--- config.mk ---
export PLATFORM = ihp-sg13g2
export DESIGN_NAME = vga_timing_gen
export DESIGN_NICKNAME = d
export VERILOG_FILES = /design/src/rtl/vga_timing_gen.sv
export SDC_FILE = /design/constraint.sdc
export NUM_CORES = 1
export LEC_CHECK = 0
export BUFFER_PORTS_ARGS = -buffer_cell sg13g2_buf_2
export CAP_MARGIN = 10
export CORE_ASPECT_RATIO = 1.25
export CORE_MARGIN = 25
export CORE_UTILIZATION = 54
export CTS_BUF_LIST = sg13g2_buf_8
export CTS_CLUSTER_SIZE = 7
export DETAILED_ROUTE_END_ITERATION = 6
export PLACE_DENSITY = 0.87
export SYNTH_ARGS = -nofsm -noshare
export SYNTH_HDL_FRONTEND = slang
export SYNTH_SLANG_ARGS = --single-unit
--- constraint.sdc ---
create_clock -name clk -period 1.6 [get_ports clk]
set_input_delay 0.24 -clock clk [delete_from_list [all_inputs] [get_ports clk]]
set_output_delay 0.24 -clock clk [all_outputs]
set_load 0.005 [all_outputs]
--- src/rtl/vga_timing_gen.sv ---
// 640x480@60 VGA timing generator: issues pixel coordinates to a pixel source, then registers
// sync/blank/RGB one pixel later. Define VGA_TEST_PATTERN_EN to replace pix_R/G/B with colour bars.
module vga_timing_gen #(
    parameter int H_ACTIVE = 640,
    parameter int H_FP     = 16,
    parameter int H_SYNC   = 96,
    parameter int H_BP     = 48,
    parameter int V_ACTIVE = 480,
    parameter int V_FP     = 10,
    parameter int V_SYNC   = 2,
    parameter int V_BP     = 33
) (
    input  logic       clk,
    input  logic       reset_n,
    input  logic [9:0] pix_R,
    input  logic [9:0] pix_G,
    input  logic [9:0] pix_B,
    output logic [9:0] pix_x,
    output logic [9:0] pix_y,
    output logic       pix_req,
    output logic       frame_start,
    output logic       VGA_CLK,
    output logic       VGA_HS,
    output logic       VGA_VS,
    output logic       VGA_BLANK,
    output logic       VGA_SYNC,
    output logic [9:0] VGA_R,
    output logic [9:0] VGA_G,
    output logic [9:0] VGA_B
);

    localparam logic [9:0] H_ACT   = 10'(H_ACTIVE);
    localparam logic [9:0] V_ACT   = 10'(V_ACTIVE);
    localparam logic [9:0] H_LAST  = 10'(H_ACTIVE + H_FP + H_SYNC + H_BP - 1);
    localparam logic [9:0] V_LAST  = 10'(V_ACTIVE + V_FP + V_SYNC + V_BP - 1);
    localparam logic [9:0] HS_FST  = 10'(H_ACTIVE + H_FP);
    localparam logic [9:0] HS_LST  = 10'(H_ACTIVE + H_FP + H_SYNC - 1);
    localparam logic [9:0] VS_FST  = 10'(V_ACTIVE + V_FP);
    localparam logic [9:0] VS_LST  = 10'(V_ACTIVE + V_FP + V_SYNC - 1);

    logic       pe_q;
    logic       vga_clk_q;
    logic [9:0] h_cnt_q, h_cnt_d;
    logic [9:0] v_cnt_q, v_cnt_d;
    logic [9:0] pix_x_q, pix_y_q;
    logic       pix_req_q, pix_req_d;
    logic       frame_start_q, frame_start_d;
    logic       hs_q, hs_d;
    logic       vs_q, vs_d;
    logic       blank_q;
    logic [9:0] r_q, r_d;
    logic [9:0] g_q, g_d;
    logic [9:0] b_q, b_d;

    // Counters and stage 0 only move on pixel ticks (pe_q high).
    always_comb begin
        h_cnt_d       = h_cnt_q;
        v_cnt_d       = v_cnt_q;
        pix_req_d     = (h_cnt_q < H_ACT) && (v_cnt_q < V_ACT);
        frame_start_d = (h_cnt_q == 10'd0) && (v_cnt_q == 10'd0);
        if (pe_q) begin
            if (h_cnt_q == H_LAST) begin
                h_cnt_d = 10'd0;
                v_cnt_d = (v_cnt_q == V_LAST) ? 10'd0 : v_cnt_q + 10'd1;
            end else begin
                h_cnt_d = h_cnt_q + 10'd1;
            end
        end
    end

`ifdef VGA_TEST_PATTERN_EN
    localparam int BAR_W = H_ACTIVE / 8;
    logic [2:0] bar_c;

    // Smallest bar boundary above pix_x wins; yields colour code 7-k without a divider.
    always_comb begin
        bar_c = 3'd0;
        for (int k = 7; k >= 0; k--) begin
            if (pix_x_q < 10'((k + 1) * BAR_W)) bar_c = 3'(7 - k);
        end
    end
`endif

    always_comb begin
        hs_d = !((pix_x_q >= HS_FST) && (pix_x_q <= HS_LST));
        vs_d = !((pix_y_q >= VS_FST) && (pix_y_q <= VS_LST));
        r_d  = 10'd0;
        g_d  = 10'd0;
        b_d  = 10'd0;
        if (pix_req_q) begin
`ifdef VGA_TEST_PATTERN_EN
            r_d = {10{bar_c[2]}};
            g_d = {10{bar_c[1]}};
            b_d = {10{bar_c[0]}};
`else
            r_d = pix_R;
            g_d = pix_G;
            b_d = pix_B;
`endif
        end
    end

    always_ff @(posedge clk or negedge reset_n) begin
        if (!reset_n) begin
            pe_q          <= 1'b0;
            vga_clk_q     <= 1'b0;
            h_cnt_q       <= 10'd0;
            v_cnt_q       <= 10'd0;
            pix_x_q       <= 10'd0;
            pix_y_q       <= 10'd0;
            pix_req_q     <= 1'b0;
            frame_start_q <= 1'b0;
            hs_q          <= 1'b1;
            vs_q          <= 1'b1;
            blank_q       <= 1'b0;
            r_q           <= 10'd0;
            g_q           <= 10'd0;
            b_q           <= 10'd0;
        end else begin
            pe_q      <= ~pe_q;
            vga_clk_q <= ~pe_q;
            h_cnt_q   <= h_cnt_d;
            v_cnt_q   <= v_cnt_d;
            if (pe_q) begin
                // Stage 1 consumes stage 0's previous values before they are overwritten.
                hs_q          <= hs_d;
                vs_q          <= vs_d;
                blank_q       <= pix_req_q;
                r_q           <= r_d;
                g_q           <= g_d;
                b_q           <= b_d;
                pix_x_q       <= h_cnt_q;
                pix_y_q       <= v_cnt_q;
                pix_req_q     <= pix_req_d;
                frame_start_q <= frame_start_d;
            end
        end
    end

    assign pix_x       = pix_x_q;
    assign pix_y       = pix_y_q;
    assign pix_req     = pix_req_q;
    assign frame_start = frame_start_q;
    assign VGA_CLK     = vga_clk_q;
    assign VGA_HS      = hs_q;
    assign VGA_VS      = vs_q;
    assign VGA_BLANK   = blank_q;
    assign VGA_SYNC    = 1'b0;
    assign VGA_R       = r_q;
    assign VGA_G       = g_q;
    assign VGA_B       = b_q;

endmodule
==> results of run 1 <==
## cell usage after synthesis
library cell,count
dfrbpq_1,76
inv_1,42
a22oi_1,29
mux2_1,19
o21ai_1,14
buf_1,13
nand3_1,11
nand2_1,10
xnor2_1,10
nand4_1,7
nor2_1,7
nor2b_1,6
nor3_1,5
xor2_1,5
a21oi_1,4
nor4_1,4
and2_1,3
or4_1,3
nand2b_1,2
or2_1,2
a21o_1,1
and3_1,1
and4_2,1
buf_4,1
buf_8,1
nor4_2,1
tielo,1
## worst reg2reg max path, delay by kind of cell, from the launching register on
kind | cells | stage delay (ns)
and+or+nand+nor | 4 | 0.93
DFF | 1 | 0.22
xor gates and xnor gates | 1 | 0.13
## cells by family after synthesis
kind of cell / Yosys count / share of synthesized area [%]
buffers and inverters: 57 / 6.285
other: 1 / 0.1263
DFF: 76 / 64.81
and+or+nand+nor: 63 / 10.45
AOI/OAI and AO/OA: 48 / 8.540
xor gates and xnor gates: 15 / 3.790
muxes: 19 / 6.001
## power breakdown
part	internal [mW]	switching, mW
Sequential	2.55	0.0127
Clock	0.779	0.483
Combinational	0.0510	0.0591
## layout make-up
| cell class | instances | area [µm²] |
|---|---|---|
| Inverter | 42 | 228.6 |
| Sequential cell | 76 | 3723 |
| Timing Repair Buffer | 117 | 1007 |
| Fill cell | 422 | 3353 |
| Clock inverter | 4 | 21.77 |
| Multi-Input combinational cell | 145 | 1655 |
| Tie cell | 1 | 7.258 |
| Clock buffer | 17 | 401.0 |
## worst max-delay path by stage
stage,start,endpoint,slack [ns],cells past startpoint
finish,h_cnt_q[1],v_cnt_q[8],0.20,5
global route,h_cnt_q[2],v_cnt_q[8],0.13,5
CTS,h_cnt_q[2],v_cnt_q[8],0.20,5
detailed placement,h_cnt_q[2],v_cnt_q[8],0.24,5
global placement,h_cnt_q[1],v_cnt_q[6],0.31,5
floorplan,VGA_CLK,v_cnt_q[8],0.37,7
## registers in the layout, indices dropped and copies added, names as in the netlist
name,cells
h_cnt_q,10
v_cnt_q,10
VGA_BLANK,1
VGA_G,10
VGA_VS,1
pix_y,10
pix_x,10
VGA_R,10
frame_start,1
pix_req,1
VGA_HS,1
VGA_CLK,1
VGA_B,10
## metal layers
layer / track usage [%] / vias up
Metal1: - / 1259
Metal2: 20.30 / 1148
Metal3: 10.15 / 70
Metal4: 0.3228 / 0
Metal5: 0 / -
## metrics by stage
step | std cells | setup WS (ns)
2_1_floorplan | 279 | 0.3701
3_3_place_gp | 381 | 0.3064
3_5_place_dp | 381 | 0.2384
4_1_cts | 402 | 0.2038
5_1_grt | 402 | 0.1251
6_report | 402 | 0.2021
==> impl_results.md, run 1 <==
* Mapped Cells at 279
* Hold Violations, Final at 0
* Crit end category: register
* Setup Viol. Count Final at 0
* Chip Width at 142.3 µm
* Delay-heaviest family, CP: simple AND/OR/NAND/NOR gates
* Die area at 23520 µm²
* Routed Metal4 length at 378 µm
* Worst path slowest cell: or4_1
* Antenna violations before repair at 0
* Syn_nets at 311
* Status: complete, but fails checks
* Drt wl/cell at 30.37 µm
* Antenna diode count at 0
* Root Driver: buf_8
* Measured slew at the worst slew-check pin at 0.3354 ns
* # rows at 30
* Cell Chain, Critical Path: and4_2 -> nand3_1 -> or4_1 -> nor4_2 -> xor2_1
* Synth top area share at 64.81%
* Final HPWL DP at 9244 µm
* Clock Skews at 0.002963 ns
* Top sig layer: Metal4
* CTS sink count at 76
* Setup CP Type: register to register
* Post-synthesis sequential area ratio at 64.81%
* Total wire length at 12210 µm
* Post-synth cell types at 27
* Post-cts resize count at 0
* RSZ-0062 raised after global routing: no
* Metal2 wire length at 6739 µm
* Slew Viols, Final at 0
* GRT Residual Overflow at 0
* # Taps at 0
* Mapped Area at 5746 µm²
* Drt first pass iters at 4
* Hold Path End: VGA_R[3]
* Number of buffers and inverters on the critical path at 0
* Fin util at 67.75%
* Final min period at 1.398 ns
* Part of the cycle the worst path needs at 87.37%
* Dominant cell type by area after synthesis: dfrbpq_1
* Clock buffer depth at 2
* Routed vias/inst at 6.162
* CTS tree: done
* Req. time, crit path at 1.70 ns
* CTS H-tree lvls at 4
* Port Buffer Count at 87
* Power Dens Cells at 559.2 nW/µm²
* Largest net degree at the start of global routing at 17
* Cells on worst reg2reg path at 5
* WHS at 0.1941 ns
* Setup TNS Final at 0 ns
* Final ANT Viol Nets at 0
* Worst r2r dst: v_cnt_q[8]
* CTS Buf Count at 17
* Gr usage total at 7.366%
* Peak VDD IR at 2807 µV
* Cell area after layout at 7044 µm²
* Setup slack, reg-to-reg at 0.20 ns
* Vias at 2477
* Die height at 165.3 µm
* #FFs+latches synth at 76
* Rel. slew slack at 86.62%
* Synth area leaders: dfrbpq_1 65%, mux2_1 6.0%, a22oi_1 5.5%, inv_1 4.0%, xnor2_1 2.5%
* Commonest non-fill, non-tap cell in the layout: buf_2
* Clock transition at path regs at 0.03 ns
* Worst-Skew Late Latency at 0.22 ns
* Startpoint types: register
* Initial DRC Count at 171
* Layout cell share with drive strength beyond 1 at 26.37%
* Yosys Warn Count at 1
* Max-fanout violation count at 1
* Net count, final at 432
* Vias in the first global route at 2477
* Mapped Avg Cell Area at 20.60 µm²
* Cell area after placement at 6621 µm²
* Drc violations at 0
* Fmax at 0.7154 GHz
* Hold Crit Depth at 3
* Critical Path Max Stage Delay at 0.35 ns
* Area growth syn-to-layout at 22.58%
* Global-route wire length before repair at 18530 µm
* Total power at 3.938 mW
* Post-CTS Setup Bufs at 0
* Routability cong. at 0.5823
* Metal3 wire length at 5091 µm
* I/O Pins at 89
* Worst hold path type: primary input to register
* Hold_sp: pix_R[3]
* Reg2reg start: h_cnt_q[1]
* Initial Utilization at 55.27%
* Failing checks: max-fanout violations
* Area of the core at 10400 µm²
* Maximum fanout along the worst path at 8
* Most frequent cells in the layout: 87 x buf_2, 76 x dfrbpq_1, 46 x inv_1
* Max Cap Violations at 0
* Leakage power at 270.6 nW
* # hold bufs at CTS at 0
* Worst EP arrival at 1.50 ns
(Power assumes the default switching activity.)
==> run 2, diff against run 1 <==
- ABC_AREA: default -> 1
- CORE_UTILIZATION: 54 -> 59
- PLACE_DENSITY: 0.87 -> 0.93
- clock period: 1.6 -> 1.7 ns (I/O delays scaled with it)
==> impl_results.md, run 2 <==
* Post-cts resize count at 0
* Post-synthesis sequential area ratio at 62.07%
* Layout cell share with drive strength beyond 1 at 24.84%
* Clock Skews at 0.003059 ns
* I/O Pins at 89
* Synth Flop Type: dfrbpq_1
* Root Driver: buf_8
* Mapped Avg Cell Area at 17.19 µm²
* Area growth syn-to-layout at 22.11%
* RSZ-0062 raised after global routing: no
* Final min period at 1.269 ns
* CTS Buf Count at 17
* Synth top cells by count: 76 x dfrbpq_1, 61 x nand2_1, 58 x inv_1, 46 x o21ai_1, 19 x nor2_1
* Vias in the first global route at 2696
* Final ANT Viol Nets at 0
* Worst-Skew Late Latency at 0.22 ns
* Post-CTS Setup Bufs at 0
* Routed vias/inst at 5.695
* #FFs+latches synth at 76
* Most frequent cells in the layout: 87 x buf_2, 76 x dfrbpq_1, 62 x inv_1
* Clock transition at path regs at 0.03 ns
* Commonest non-fill, non-tap cell in the layout: buf_2
* Fmax at 0.7882 GHz
* Hold Violations, Final at 0
* Post-synth cell types at 25
* Syn_nets at 381
* Crit end category: register
* Die area at 22810 µm²
* Setup TNS Final at 0 ns
* Cell area after placement at 6902 µm²
* Area of the core at 9787 µm²
* Setup Viol. Count Final at 0
* Max-fanout violation count at 1
* Initial DRC Count at 186
* Fill cells at 395
* Failing checks: max-fanout violations
* Count leader, synth: dfrbpq_1
* CTS H-tree lvls at 4
* Synth area leaders: dfrbpq_1 62%, nand2_1 7.4%, o21ai_1 7.0%, inv_1 5.3%, nor2_1 2.3%
* Final HPWL DP at 9592 µm
* Drt first pass iters at 4
* Die height at 162.7 µm
* Total power at 3.703 mW
* Cell area after layout at 7325 µm²
* Routability cong. at 0.5208
* Placed cell count at 454
* Power Dens Cells at 505.6 nW/µm²
* Vias at 2705
* Dominant cell type by area after synthesis: dfrbpq_1
* Slew Viols, Final at 0
* Synth top area share at 62.07%
* Status: complete, but fails checks
* Metal3 wire length at 4298 µm
* CTS sink count at 76
* Leakage power at 208.1 nW
* Rel. slew slack at 90.91%
* GRT Residual Overflow at 0
* Clock buffer depth at 2
* # Taps at 0
* Yosys Warn Count at 1
* Maximum fanout along the worst path at 8
* Metal2 wire length at 7134 µm
* Antenna violations before repair at 0
* # rows at 29
* Worst EP arrival at 1.37 ns
* Worst hold path type: primary input to register
* Mapped Cells at 349
* Initial Utilization at 61.29%
* Peak VDD IR at 3713 µV
* Antenna diode count at 0
* Measured slew at the worst slew-check pin at 0.2279 ns
* Setup CP Type: register to register
* Global-route wire length before repair at 18700 µm
* Chip Width at 140.2 µm
* Req. time, crit path at 1.80 ns
* Gr usage total at 7.540%
* Max Cap Violations at 0
* Mapped Area at 5998 µm²
* Setup slack, reg-to-reg at 0.43 ns
* Fin util at 74.84%
* CTS tree: done
* Port Buffer Count at 87
* Total wire length at 12100 µm
* Part of the cycle the worst path needs at 74.63%
* Routed Metal4 length at 668 µm
* Net count, final at 505
* Drc violations at 0
* Drt wl/cell at 25.48 µm
* Startpoint types: register
* # hold bufs at CTS at 0
* Largest net degree at the start of global routing at 17
* Final Non-Filler Cells at 475
run 2: kinds of logic (layout without fill, tap and decap cells):
group                     count (synthesis)  count (layout)  share of synthesized area (%)
buffers and inverters                    73             199                          7.411
muxes                                     6               6                          1.815
DFF                                      76              76                          62.07
and+or+nand+nor                         128             128                          17.66
other                                     1               1                         0.1210
xor gates and xnor gates                 12              12                          2.904
AOI/OAI and AO/OA                        53              53                          8.016
run 2: report_power, final:
| part | total (mW) | internal [mW] | switching [mW] |
|---|---|---|---|
| sequential | 2.41 | 2.40 | 0.0114 |
| clock | 1.19 | 0.733 | 0.452 |
| combinational | 0.103 | 0.0511 | 0.0519 |
| total | 3.70 | 3.19 | 0.515 |
run 2: path summary, 6_finish.rpt:
check,start,endpoint,depth (start not counted)
min in group asynchronous,reset_n,h_cnt_q[4],1
max in group asynchronous,reset_n,VGA_G[1],3
hold / removal,pix_R[1],VGA_R[1],3
setup / recovery,VGA_CLK,pix_y[0],5
hold reg to reg,VGA_G[0],VGA_G[0],2
setup reg to reg,VGA_CLK,pix_y[0],5
run 2: cell type report:
| type | instances | area [µm²] | area share [%] |
|---|---|---|---|
| Multi-Input combinational cell | 199 | 1823 | 24.89 |
| Clock inverter | 4 | 21.77 | 0.2973 |
| Timing Repair Buffer | 118 | 1014 | 13.85 |
| Sequential cell | 76 | 3723 | 50.83 |
| Clock buffer | 17 | 401.0 | 5.474 |
| Inverter | 60 | 333.9 | 4.558 |
| Tie cell | 1 | 7.258 | 0.09908 |
run 2: worst max-delay path, stage by stage (launching register included):
cell and delay (ns):
dfrbpq_1 0.23, buf_1 0.19, buf_1 0.19, buf_1 0.20
buf_1 0.17, mux2_1 0.18
run 2: routing by layer:
layer   up-vias  share of wire [%]  global-route usage [%]
Metal5        -                  0                       0
Metal1     1410                  -                       -
Metal3      112                 36                   9.353
Metal4        0                5.5                  0.1844
Metal2     1183                 59                   22.29
run 2: metrics by stage:
stage	hold WS, ns	setup WS [ns]
2_1_floorplan	0.2756	0.7654
3_3_place_gp	0.2769	0.5227
3_5_place_dp	0.2797	0.4637
4_1_cts	0.1920	0.4470
5_1_grt	0.1883	0.3154
6_report	0.2036	0.4313
==> run 3, diff against run 2 <==
- ABC_AREA: 1 -> 0
- CORE_UTILIZATION: 59 -> 54
- PLACE_DENSITY: 0.93 -> 0.87
- clock period: 1.7 -> 1.17 ns (I/O delays scaled with it)
==> impl_results.md, run 3 (synthesis gave the netlist of run 1 again) <==
* Status: complete, but fails checks
* Failing checks: max-fanout violations, negative setup slack
* Clock buffer depth at 2
* Setup slack, reg-to-reg at -0.05 ns
* # hold bufs at CTS at 0
* Placed cell count at 403
* Setup WS post-layout at -0.04862 ns
* Crit path capture: v_cnt_q[6]
* Chip Width at 142.3 µm
* Metal2 wire length at 7452 µm
* Clock transition at path regs at 0.03 ns
* CP Depth at 6
* Initial DRC Count at 205
* Clock Skews at 0.004344 ns
* Routability cong. at 0.5844
* Total power at 5.453 mW
* Antenna diode count at 0
* Crit end category: register
* Slew Viols, Final at 0
* Area growth syn-to-layout at 26.87%
* Worst path slowest cell: or4_1
* Worst hold path type: primary input to register
* Layout cell share with drive strength beyond 1 at 29.44%
* Largest net degree at the start of global routing at 17
* I/O Pins at 89
* RSZ-0062 raised after global routing: yes
* Root Driver: buf_8
* Total wire length at 14780 µm
* Worst EP arrival at 1.31 ns
* Drc violations at 0
* Peak VDD IR at 5536 µV
* Port Buffer Count at 87
* Global-route wire length before repair at 21520 µm
* Initial Utilization at 55.27%
* Vias in the first global route at 2790
* Die area at 23520 µm²
* CTS sink count at 76
* Max Cap Violations at 0
* Power Dens Cells at 748.0 nW/µm²
* Part of the cycle the worst path needs at 104.2%
* Fmax at 0.8206 GHz
* Area of the core at 10400 µm²
* Fill cells at 384
* Number of buffers and inverters on the critical path at 1
* Drt wl/cell at 34.53 µm
* CTS Buf Count at 17
* # Taps at 0
* Commonest non-fill, non-tap cell in the layout: buf_2
* Most frequent cells in the layout: 97 x buf_2, 73 x dfrbpq_1, 45 x inv_1
* Net count, final at 458
* Cells on worst reg2reg path at 6
* Setup CP Type: register to register
* CTS H-tree lvls at 4
* Vias at 2875
* Setup crit start: h_cnt_q[2]
* Final min period at 1.219 ns
* Rel. slew slack at 88.37%
* Worst r2r dst: v_cnt_q[6]
* CTS tree: done
* Setup Viol. Count Final at 8
* Final HPWL DP at 9280 µm
* Hold Violations, Final at 0
* Final ANT Viol Nets at 0
* Routed vias/inst at 6.717
* Final Non-Filler Cells at 428
* Worst-Skew Late Latency at 0.22 ns
* Drt first pass iters at 4
* Antenna violations before repair at 0
* Metal3 wire length at 6290 µm
* GRT Residual Overflow at 0
* Cell Chain, Critical Path: and4_2 -> nand3_1 -> or4_1 -> buf_4 -> nor3_2 -> xor2_1
* Die height at 165.3 µm
* Reg2reg start: h_cnt_q[2]
* # rows at 30
* Measured slew at the worst slew-check pin at 0.2916 ns
* Maximum fanout along the worst path at 5
* Req. time, crit path at 1.26 ns
* Delay-heaviest family, CP: simple AND/OR/NAND/NOR gates
* Critical Path Max Stage Delay at 0.23 ns
* Max-fanout violation count at 1
* Dpl ws at 0.009025 ns
* Gr usage total at 8.607%
* Routed Metal4 length at 1023 µm
* Startpoint types: register
* Leakage power at 263.8 nW
[run 3: power by group]
part | internal, mW | total (mW) | switching (mW)
clock network | 1.07 | 1.78 | 0.712
logic | 0.0727 | 0.163 | 0.0899
registers | 3.49 | 3.51 | 0.0191
[run 3: worst min-delay path by stage]
| stage | end | startpoint | slack [ns] | depth (start not counted) |
|---|---|---|---|---|
| detailed placement | VGA_VS | VGA_VS | 0.28 | 2 |
| floorplan | VGA_VS | VGA_VS | 0.26 | 2 |
| CTS | VGA_B[6] | pix_B[6] | 0.12 | 3 |
| global route | VGA_R[3] | pix_R[3] | 0.12 | 3 |
| global placement | VGA_VS | VGA_VS | 0.28 | 2 |
| finish | VGA_B[6] | pix_B[6] | 0.13 | 3 |
[run 3: what timing repair did]
action | in CTS | in global routing
setup buffers | 0 | 4
endpoints found under the setup margin | 22 | 23
pin swaps | 1 | 7
resized for setup | 4 | 8
[run 3: layout make-up]
type | instances | area (µm²) | share of cell area [%]
flip-flops and latches | 76 | 3729 | 51.14
multi-input cells | 145 | 1673 | 22.95
clock buffers | 17 | 401.0 | 5.500
clock inverters | 4 | 21.77 | 0.2987
inverters | 42 | 230.4 | 3.161
repair buffers | 143 | 1228 | 16.85
tie cells | 1 | 7.258 | 0.09955
[run 3: tightest hold or removal path, cell delays in order]
cell	delay [ns]
buf_2	0.06
a22oi_1	0.06
inv_1	0.03
[run 3: through the flow]
| stage | util (%) | cell area [µm²] | hold WS, ns | TNS, ns |
|---|---|---|---|---|
| after global routing | 70.12 | 7290 | 0.1250 | -0.7207 |
| after detailed placement | 65.39 | 6799 | 0.2792 | 0 |
| after CTS | 69.56 | 7232 | 0.1233 | -0.03448 |
| after global placement | 65.39 | 6799 | 0.2751 | 0 |
| after floorplan | - | 5748 | 0.2625 | -0.01141 |
| final | 70.12 | 7290 | 0.1344 | -0.1993 |
[run 3: routing by layer]
layer	part of all wire [%]	up-vias	global-route usage (%)
Metal1	-	1309	-
Metal5	0.095	-	0
Metal2	50	1405	23.28
Metal4	6.9	2	0.4237
Metal3	43	159	12.15
